File: src/rtl/pma_region_scanner.sv
// Iterative PMA region lookup: scans the non-idempotent, execute and cached rule tables
// RULES_PER_CYCLE rules per table per cycle. Optional macro PMA_SCAN_EARLY_EXIT_EN.
package config_pkg;
  localparam int unsigned NrMaxRules = 16;

  typedef logic [NrMaxRules-1:0][63:0] rule_tbl_t;

  typedef struct packed {
    int unsigned NrNonIdempotentRules;
    rule_tbl_t   NonIdempotentAddrBase;
    rule_tbl_t   NonIdempotentLength;
    int unsigned NrExecuteRegionRules;
    rule_tbl_t   ExecuteRegionAddrBase;
    rule_tbl_t   ExecuteRegionLength;
    int unsigned NrCachedRegionRules;
    rule_tbl_t   CachedRegionAddrBase;
    rule_tbl_t   CachedRegionLength;
  } cva6_cfg_t;

  localparam cva6_cfg_t cva6_cfg_empty = '0;
endpackage

module pma_region_scanner #(
  parameter config_pkg::cva6_cfg_t CVA6Cfg = config_pkg::cva6_cfg_empty,
  parameter int unsigned RULES_PER_CYCLE = 4,
  parameter int unsigned IdWidth = 4
) (
  input  logic               clk_i,
  input  logic               rst_i,
  input  logic               flush_i,
  input  logic               req_valid_i,
  output logic               req_ready_o,
  input  logic [63:0]        req_addr_i,
  input  logic [IdWidth-1:0] req_id_i,
  output logic               rsp_valid_o,
  input  logic               rsp_ready_i,
  output logic [IdWidth-1:0] rsp_id_o,
  output logic               rsp_nonidem_o,
  output logic               rsp_exec_o,
  output logic               rsp_cached_o,
  output logic               busy_o
);

  localparam int unsigned NrNi = CVA6Cfg.NrNonIdempotentRules;
  localparam int unsigned NrEx = CVA6Cfg.NrExecuteRegionRules;
  localparam int unsigned NrCa = CVA6Cfg.NrCachedRegionRules;
  localparam int unsigned MaxA = (NrNi > NrEx) ? NrNi : NrEx;
  localparam int unsigned MaxRules = (MaxA > NrCa) ? MaxA : NrCa;
  localparam int unsigned NumChunks =
    (MaxRules == 0) ? 1 : (MaxRules + RULES_PER_CYCLE - 1) / RULES_PER_CYCLE;
  localparam int unsigned ChunkW = (NumChunks > 1) ? $clog2(NumChunks) : 1;
  localparam logic [ChunkW-1:0] LastChunk = ChunkW'(NumChunks - 1);

  typedef enum logic [1:0] {
    IDLE,
    SCAN,
    RESP
  } state_e;

  state_e             state;
  logic [63:0]        addr_q;
  logic [IdWidth-1:0] id_q;
  logic [ChunkW-1:0]  chunk_q;
  logic               acc_ni, acc_ex, acc_ca;
  logic               nxt_ni, nxt_ex, nxt_ca;
  logic               last_chunk;
  logic               scan_done;

  // Hit test over one chunk of a table; the 65-bit limit avoids wrap at the top of memory.
  function automatic logic chunk_hit(input logic [63:0] addr,
                                     input config_pkg::rule_tbl_t base,
                                     input config_pkg::rule_tbl_t len,
                                     input int unsigned nr,
                                     input logic [ChunkW-1:0] chunk);
    int unsigned first;
    int unsigned idx;
    logic        hit;
    logic [3:0]  sel;
    hit   = 1'b0;
    first = 32'(chunk) * RULES_PER_CYCLE;
    for (int unsigned i = 0; i < RULES_PER_CYCLE; i++) begin
      idx = first + i;
      sel = idx[3:0];
      if ((idx < nr) && (idx < config_pkg::NrMaxRules)) begin
        if (({1'b0, addr} >= {1'b0, base[sel]}) &&
            ({1'b0, addr} < ({1'b0, base[sel]} + {1'b0, len[sel]})))
          hit = 1'b1;
      end
    end
    return hit;
  endfunction

  always_comb begin
    nxt_ni = acc_ni | chunk_hit(addr_q, CVA6Cfg.NonIdempotentAddrBase,
                                CVA6Cfg.NonIdempotentLength, NrNi, chunk_q);
    nxt_ex = acc_ex | chunk_hit(addr_q, CVA6Cfg.ExecuteRegionAddrBase,
                                CVA6Cfg.ExecuteRegionLength, NrEx, chunk_q);
    nxt_ca = acc_ca | chunk_hit(addr_q, CVA6Cfg.CachedRegionAddrBase,
                                CVA6Cfg.CachedRegionLength, NrCa, chunk_q);
  end

  assign last_chunk = (chunk_q == LastChunk);

`ifdef PMA_SCAN_EARLY_EXIT_EN
  // All three flags are already set, so further chunks cannot change the answer.
  assign scan_done = last_chunk || (nxt_ni && nxt_ex && nxt_ca);
`else
  assign scan_done = last_chunk;
`endif

  always_ff @(posedge clk_i) begin
    if (rst_i) begin
      state       <= IDLE;
      req_ready_o <= 1'b1;
      rsp_valid_o <= 1'b0;
      busy_o      <= 1'b0;
      addr_q      <= '0;
      id_q        <= '0;
      chunk_q     <= '0;
      acc_ni      <= 1'b0;
      acc_ex      <= 1'b0;
      acc_ca      <= 1'b0;
    end else if (flush_i) begin
      state       <= IDLE;
      req_ready_o <= 1'b1;
      rsp_valid_o <= 1'b0;
      busy_o      <= 1'b0;
      chunk_q     <= '0;
    end else begin
      case (state)
        IDLE: begin
          if (req_valid_i && req_ready_o) begin
            addr_q      <= req_addr_i;
            id_q        <= req_id_i;
            chunk_q     <= '0;
            acc_ni      <= 1'b0;
            acc_ex      <= 1'b0;
            acc_ca      <= 1'b0;
            state       <= SCAN;
            req_ready_o <= 1'b0;
            busy_o      <= 1'b1;
          end
        end
        SCAN: begin
          acc_ni  <= nxt_ni;
          acc_ex  <= nxt_ex;
          acc_ca  <= nxt_ca;
          chunk_q <= chunk_q + ChunkW'(1);
          if (scan_done) begin
            state       <= RESP;
            rsp_valid_o <= 1'b1;
          end
        end
        RESP: begin
          if (rsp_ready_i) begin
            state       <= IDLE;
            rsp_valid_o <= 1'b0;
            req_ready_o <= 1'b1;
            busy_o      <= 1'b0;
          end
        end
        default: begin
          state       <= IDLE;
          req_ready_o <= 1'b1;
          rsp_valid_o <= 1'b0;
          busy_o      <= 1'b0;
        end
      endcase
    end
  end

  assign rsp_id_o      = id_q;
  assign rsp_nonidem_o = acc_ni;
  assign rsp_exec_o    = acc_ex;
  assign rsp_cached_o  = acc_ca;

endmodule
File: config.mk
export PLATFORM = asap7
export DESIGN_NAME = pma_region_scanner
export DESIGN_NICKNAME = d
export VERILOG_FILES = /design/src/rtl/pma_region_scanner.sv
export SDC_FILE = /design/constraint.sdc
export NUM_CORES = 1
export LEC_CHECK = 0
export ABC_AREA = 0
export ABC_CLOCK_PERIOD_IN_PS = 252
export BUFFER_PORTS_ARGS = -buffer_cell BUFx2_ASAP7_75t_R
export CAP_MARGIN = 20
export CORE_MARGIN = 1.2
export CORE_UTILIZATION = 30
export CORNER = TC
export DETAILED_ROUTE_END_ITERATION = 6
export HOLD_SLACK_MARGIN = 6.0
export MAX_ROUTING_LAYER = M5
export PLACE_DENSITY_LB_ADDON = 0.08
export SYNTH_ARGS = -nofsm -noshare
export SYNTH_HDL_FRONTEND = slang
export SYNTH_SLANG_ARGS = --single-unit
File: constraint.sdc
# times in ps, capacitances in fF
create_clock -name clk_i -period 252 [get_ports clk_i]
set_input_delay 0 -clock clk_i [delete_from_list [all_inputs] [get_ports clk_i]]
set_output_delay 0 -clock clk_i [all_outputs]
set_load 1 [all_outputs]
# Word-level counts from Yosys, hierarchy flattened
# Cells that the tools add are included.
dict set report totals {
  ff_bits 10
  latchBits 0
  ramBits 0
  romBits 0
  input_bits 73
  out_inout_bits 10
  elab_cells 37
  n_memories 0
}
dict set report op_classes {
  add_sub_neg 1
  mul 0
  n_div 0
  n_lt_le_gt_ge 0
  n_eq_ne 5
  shifts 0
  muxes 13
  bitwise 3
  reduce_logical 9
}
# op n
set ops {}
lappend ops {{3-bit AND reduction} 4}
lappend ops {{1-bit case mux with 3 select lines} 3}
lappend ops {{2-bit 2-to-1 mux} 3}
lappend ops {{2-bit inequality test (second input constant)} 3}
lappend ops {{2-bit case mux with 3 select lines} 1}
lappend ops {{1-bit 2-to-1 mux} 5}
lappend ops {{1-bit NOT} 3}
lappend ops {{2-bit by 1-bit equality test with 1-bit output (second input constant)} 1}
lappend ops {{2-bit equality test (second input constant)} 1}
lappend ops {{2-bit logical NOT} 1}
lappend ops {{1-bit case mux with 2 select lines} 1}
lappend ops {{2-bit AND reduction} 1}
lappend ops {{2-bit nonzero test} 1}
lappend ops {{2-bit OR reduction} 1}
lappend ops {{1-bit adder (second input constant)} 1}
lappend ops {{1-bit logical AND} 1}

# Depth between registers and ports, before layout
dict set report logic_depth {
  word_depth 3
  ltp_mapped 5
  depth_no_buf 4
}

# Worst setup path after synthesis
# Ideal clock, no wire load.
dict set report synth_timing {
  path_kind {register to register}
  from {register state[0]}
  to {register id_q[0], in the netlist rsp_id_o[0]}
  setup_ps 20.1
  arrival_ps 194.6
  required_ps 231.9
  setup_slack_ps 37.3
  path_stages_with_launch 6
  path_buffers 1
  synth_period_minus_slack_ps 214.7
  cell_sequence {DFFHQNx1 > INVx3 > OR5x1 > BUFx6f > NAND2x1 > OA211x2}
}
dict set report synth_via {
  elab_chain_cells 2
}
# element line
set synth_rtl {}
lappend synth_rtl {{start: declaration} 60} ;# state_e state;
lappend synth_rtl {{start signal: assignment} 113} ;# state <= IDLE;
lappend synth_rtl {{start signal: assignment} 124} ;# state <= IDLE;
lappend synth_rtl {{start signal: assignment} 139} ;# state <= SCAN;
lappend synth_rtl {{2-bit logical NOT} 130} ;# case (state)
lappend synth_rtl {{3-bit AND reduction (no line)} --}
lappend synth_rtl {{end signal: assignment} 134} ;# id_q <= req_id_i;
lappend synth_rtl {{end: declaration} 62} ;# logic [IdWidth-1:0] id_q;
# No other way between the ends.
# A chain may end at the register's enable or synchronous reset.

# Worst setup path in the final report
dict set report layout_timing {
  from {register state[0]}
  to {register id_q[1], in the netlist rsp_id_o[1]}
}
# Same word-level chain as after synthesis.

==> results.toml <==
[yosys]
yosysWarnings = 1
yosysTopAreaCellShare = 0.4301
yosys.cell_types.count = 18
yosysSeqAreaShare = 0.4301
synthCells = 57
synth-seq-cells = 10
async_flop_share = 0
yosysMostFrequentCell = "INVx1"
yosys-top-cells-area = "DFFHQNx1 (43%), OA211x2 (8.6%), INVx1 (7.7%)"
avgSynthCellArea_um2 = 0.1189
synth_area_leader_cell = "DFFHQNx1"
synthTopCellsByCount = "INVx1 (12), DFFHQNx1 (10), NAND2x1 (5), OA211x2 (5), AO21x1 (4)"
netlist_area_um2 = 6.780
synth-main-ff-cell = "DFFHQNx1"

[finish]
fillCellCount = 118
diodes = 0
area_growth_pct = 48.17
layout.nets = 163
layout-drive-gt1-share = 0.4944
fin_area_um2 = 10.05

[hold_path]
hold_path_depth = 4
holdPathEnd = "chunk_q$_SDFFE_PP0P_"
hold_start = "req_valid_i"
hold_path_class = "input port to register"

[timing]
relSlewSlack = 0.7897
period_needed_ps = 207.6
worst_pin_slew_ps = 67.31
fin_worst_skew_ps = 2.396
fin_crit_sh = 0.8238
hold_viol = 0
final_max_slew_viol_count = 0
rsz0062_at_grt = "false"
setup_violations = 0
setup_tns_ps = 0
fmax_ghz = 4.817

[setup_path]
worstPathMaxFanout = 8
timing.rr.start = "state[0]$_SDFFE_PP0P_"
crit_required_ps = 280
rrSetupSlack_ps = 44
worstSetupPathType = "register to register"
worstSetupEndpointType = "register"
rr_worst_depth = 4
r2r_end = "rsp_id_o[1]$_SDFFE_PP0P_"
startpoint = "state[0]$_SDFFE_PP0P_"
cp_cell_sequence = "INVx3 -> OR5x1 -> NAND2x1 -> OA211x2"
critPathSlowestCell = "OR5x1"
arrival_ps = 235
start_kind = "register"
max_stage_delay_ps = 72

[route]
ant_nets = 0
route.m4.wl_um = 9
wl_m2_um = 69
wl_m3_um = 50
finalWirelength_um = 135
drt_iter0_markers = 12
drc_errors = 0
wl_per_cell_um = 1.098
dr.pass1.iters = 3
dr_total_vias = 553
viasPerCell = 4.496

[clock_tree]
ctsHtreeMaxLevel = 1
ctsResizeCount = 0
path_clk_slew_ps = 20
cts_tree = "built"
clockBufferDepth = 2
cts_buffers = 3
clk_latency_ps = 39
post-cts-setup-buffers = 0
cts-root-buf = "BUFx2"
clkSinkCount = 10
holdBufCountCts = 11

[pwr]
p_per_area_nw_per_um2 = 10790
peakVddDrop_mv = 2.854
power.total_w = 0.0001084
leakagePower_nw = 8.237

[placed_design]
place_area_um2 = 8.763
port_buffers = 15
place.gp.congestion = 0.4587
hpwl_um = 104.5

[grt]
grt_pass1_wl_um = 235
gr-total-overflow = 0
grt_use_total = 0.04825
grt_max_degree = 9
grt_pass1_vias = 569

[die]
ios = 83
die_height_um = 7.153
fp.dieW_um = 7.153
fp-row-count = 17
initial_utilization = 0.3144
core_area_um2 = 21.56
die-area_um2 = 51.17

[flow_run]
maxCapViolCount = 0

[outcome]
status = "complete, no violations"
## worst max-delay path by stage
| stage | to | slack (ps) |
|---|---|---|
| final | rsp_id_o[1]$_SDFFE_PP0P_ | 44 |
| after CTS | rsp_id_o[1]$_SDFFE_PP0P_ | 43 |
| after global routing | rsp_id_o[1]$_SDFFE_PP0P_ | 36 |
| after floorplan | rsp_id_o[0]$_SDFFE_PP0P_ | 37 |
| after global placement | rsp_id_o[0]$_SDFFE_PP0P_ | 42 |
| after detailed placement | rsp_id_o[0]$_SDFFE_PP0P_ | 42 |
## power breakdown
group / switching, W / internal, W / leakage (nW)
registers: 0.00000163 / 0.0000501 / 2.22
clock network: 0.0000164 / 0.0000194 / 0.341
logic: 0.00000891 / 0.0000120 / 5.67
total: 0.0000269 / 0.0000814 / 8.24
## sequential cells by signal, indices dropped and copies added, names as in the netlist
register     count
busy_o           1
rsp_id_o         4
rsp_valid_o      1
chunk_q          1
state            2
req_ready_o      1
## critical path, delay by kind of cell, from the launching register on
family	cells	cell delay, ps
AO/OA/AOI/OAI	1	29
buffers and inverters	1	13
flip-flops	1	62
AND/OR/NAND/NOR	2	91
## layout by cell type, fill, tap and decap left out, types with 2 or more instances in the layout
| cell | instances |
|---|---|
| AOI21x1 | 2 |
| OA211x2 | 5 |
| AO21x1 | 4 |
| NOR2x1 | 2 |
| BUFx3 | 2 |
| INVx1 | 12 |
| AND3x1 | 2 |
| BUFx2 | 31 |
| NAND2x1 | 5 |
| TIELOx1 | 3 |
| OR3x1 | 2 |
| DFFHQNx1 | 10 |
| AO32x1 | 2 |
| OA21x2 | 2 |
## metal layers
layer  track usage  part of all wire
M2         0.09316              0.51
M4         0.01405             0.067
M5         0.02037             0.044
M7               -                 0
M6               -                 0
M3         0.05615              0.37
## area by class of cell
| type | instances | area [um2] | area share |
|---|---|---|---|
| Inverter | 13 | 0.5978 | 0.05951 |
| Tap cell | 34 | 0.9914 | 0.09869 |
| Tie cell | 3 | 0.1312 | 0.01306 |
| Multi-Input combinational cell | 29 | 2.858 | 0.2845 |
| Timing Repair Buffer | 30 | 2.216 | 0.2206 |
| Sequential cell | 10 | 2.916 | 0.2903 |
| Clock buffer | 4 | 0.3353 | 0.03338 |
## per-stage QoR
stage / instances / hold slack [ps] / setup WS, ps / utilization
final: 123 / 7.999 / 44.41 / 0.4659
after global routing: 123 / 7.133 / 36.11 / 0.4659
after CTS: 121 / 6.846 / 42.94 / 0.4591
after detailed placement: 106 / 30.63 / 41.78 / 0.4064
after global placement: 106 / 30.64 / 42.18 / 0.4064
after floorplan: 59 / 12.16 / 37.26 / -
## cells by family (layout without fill, tap and decap cells)
group | after synthesis | after routing | synth area share
buf+inv | 17 | 47 | 0.1419
other cells | 1 | 3 | 0.006452
flops | 10 | 10 | 0.4301
simple gates | 14 | 14 | 0.1849
compound gates | 15 | 15 | 0.2366
No activity file was read; power rests on OpenSTA's default activity.
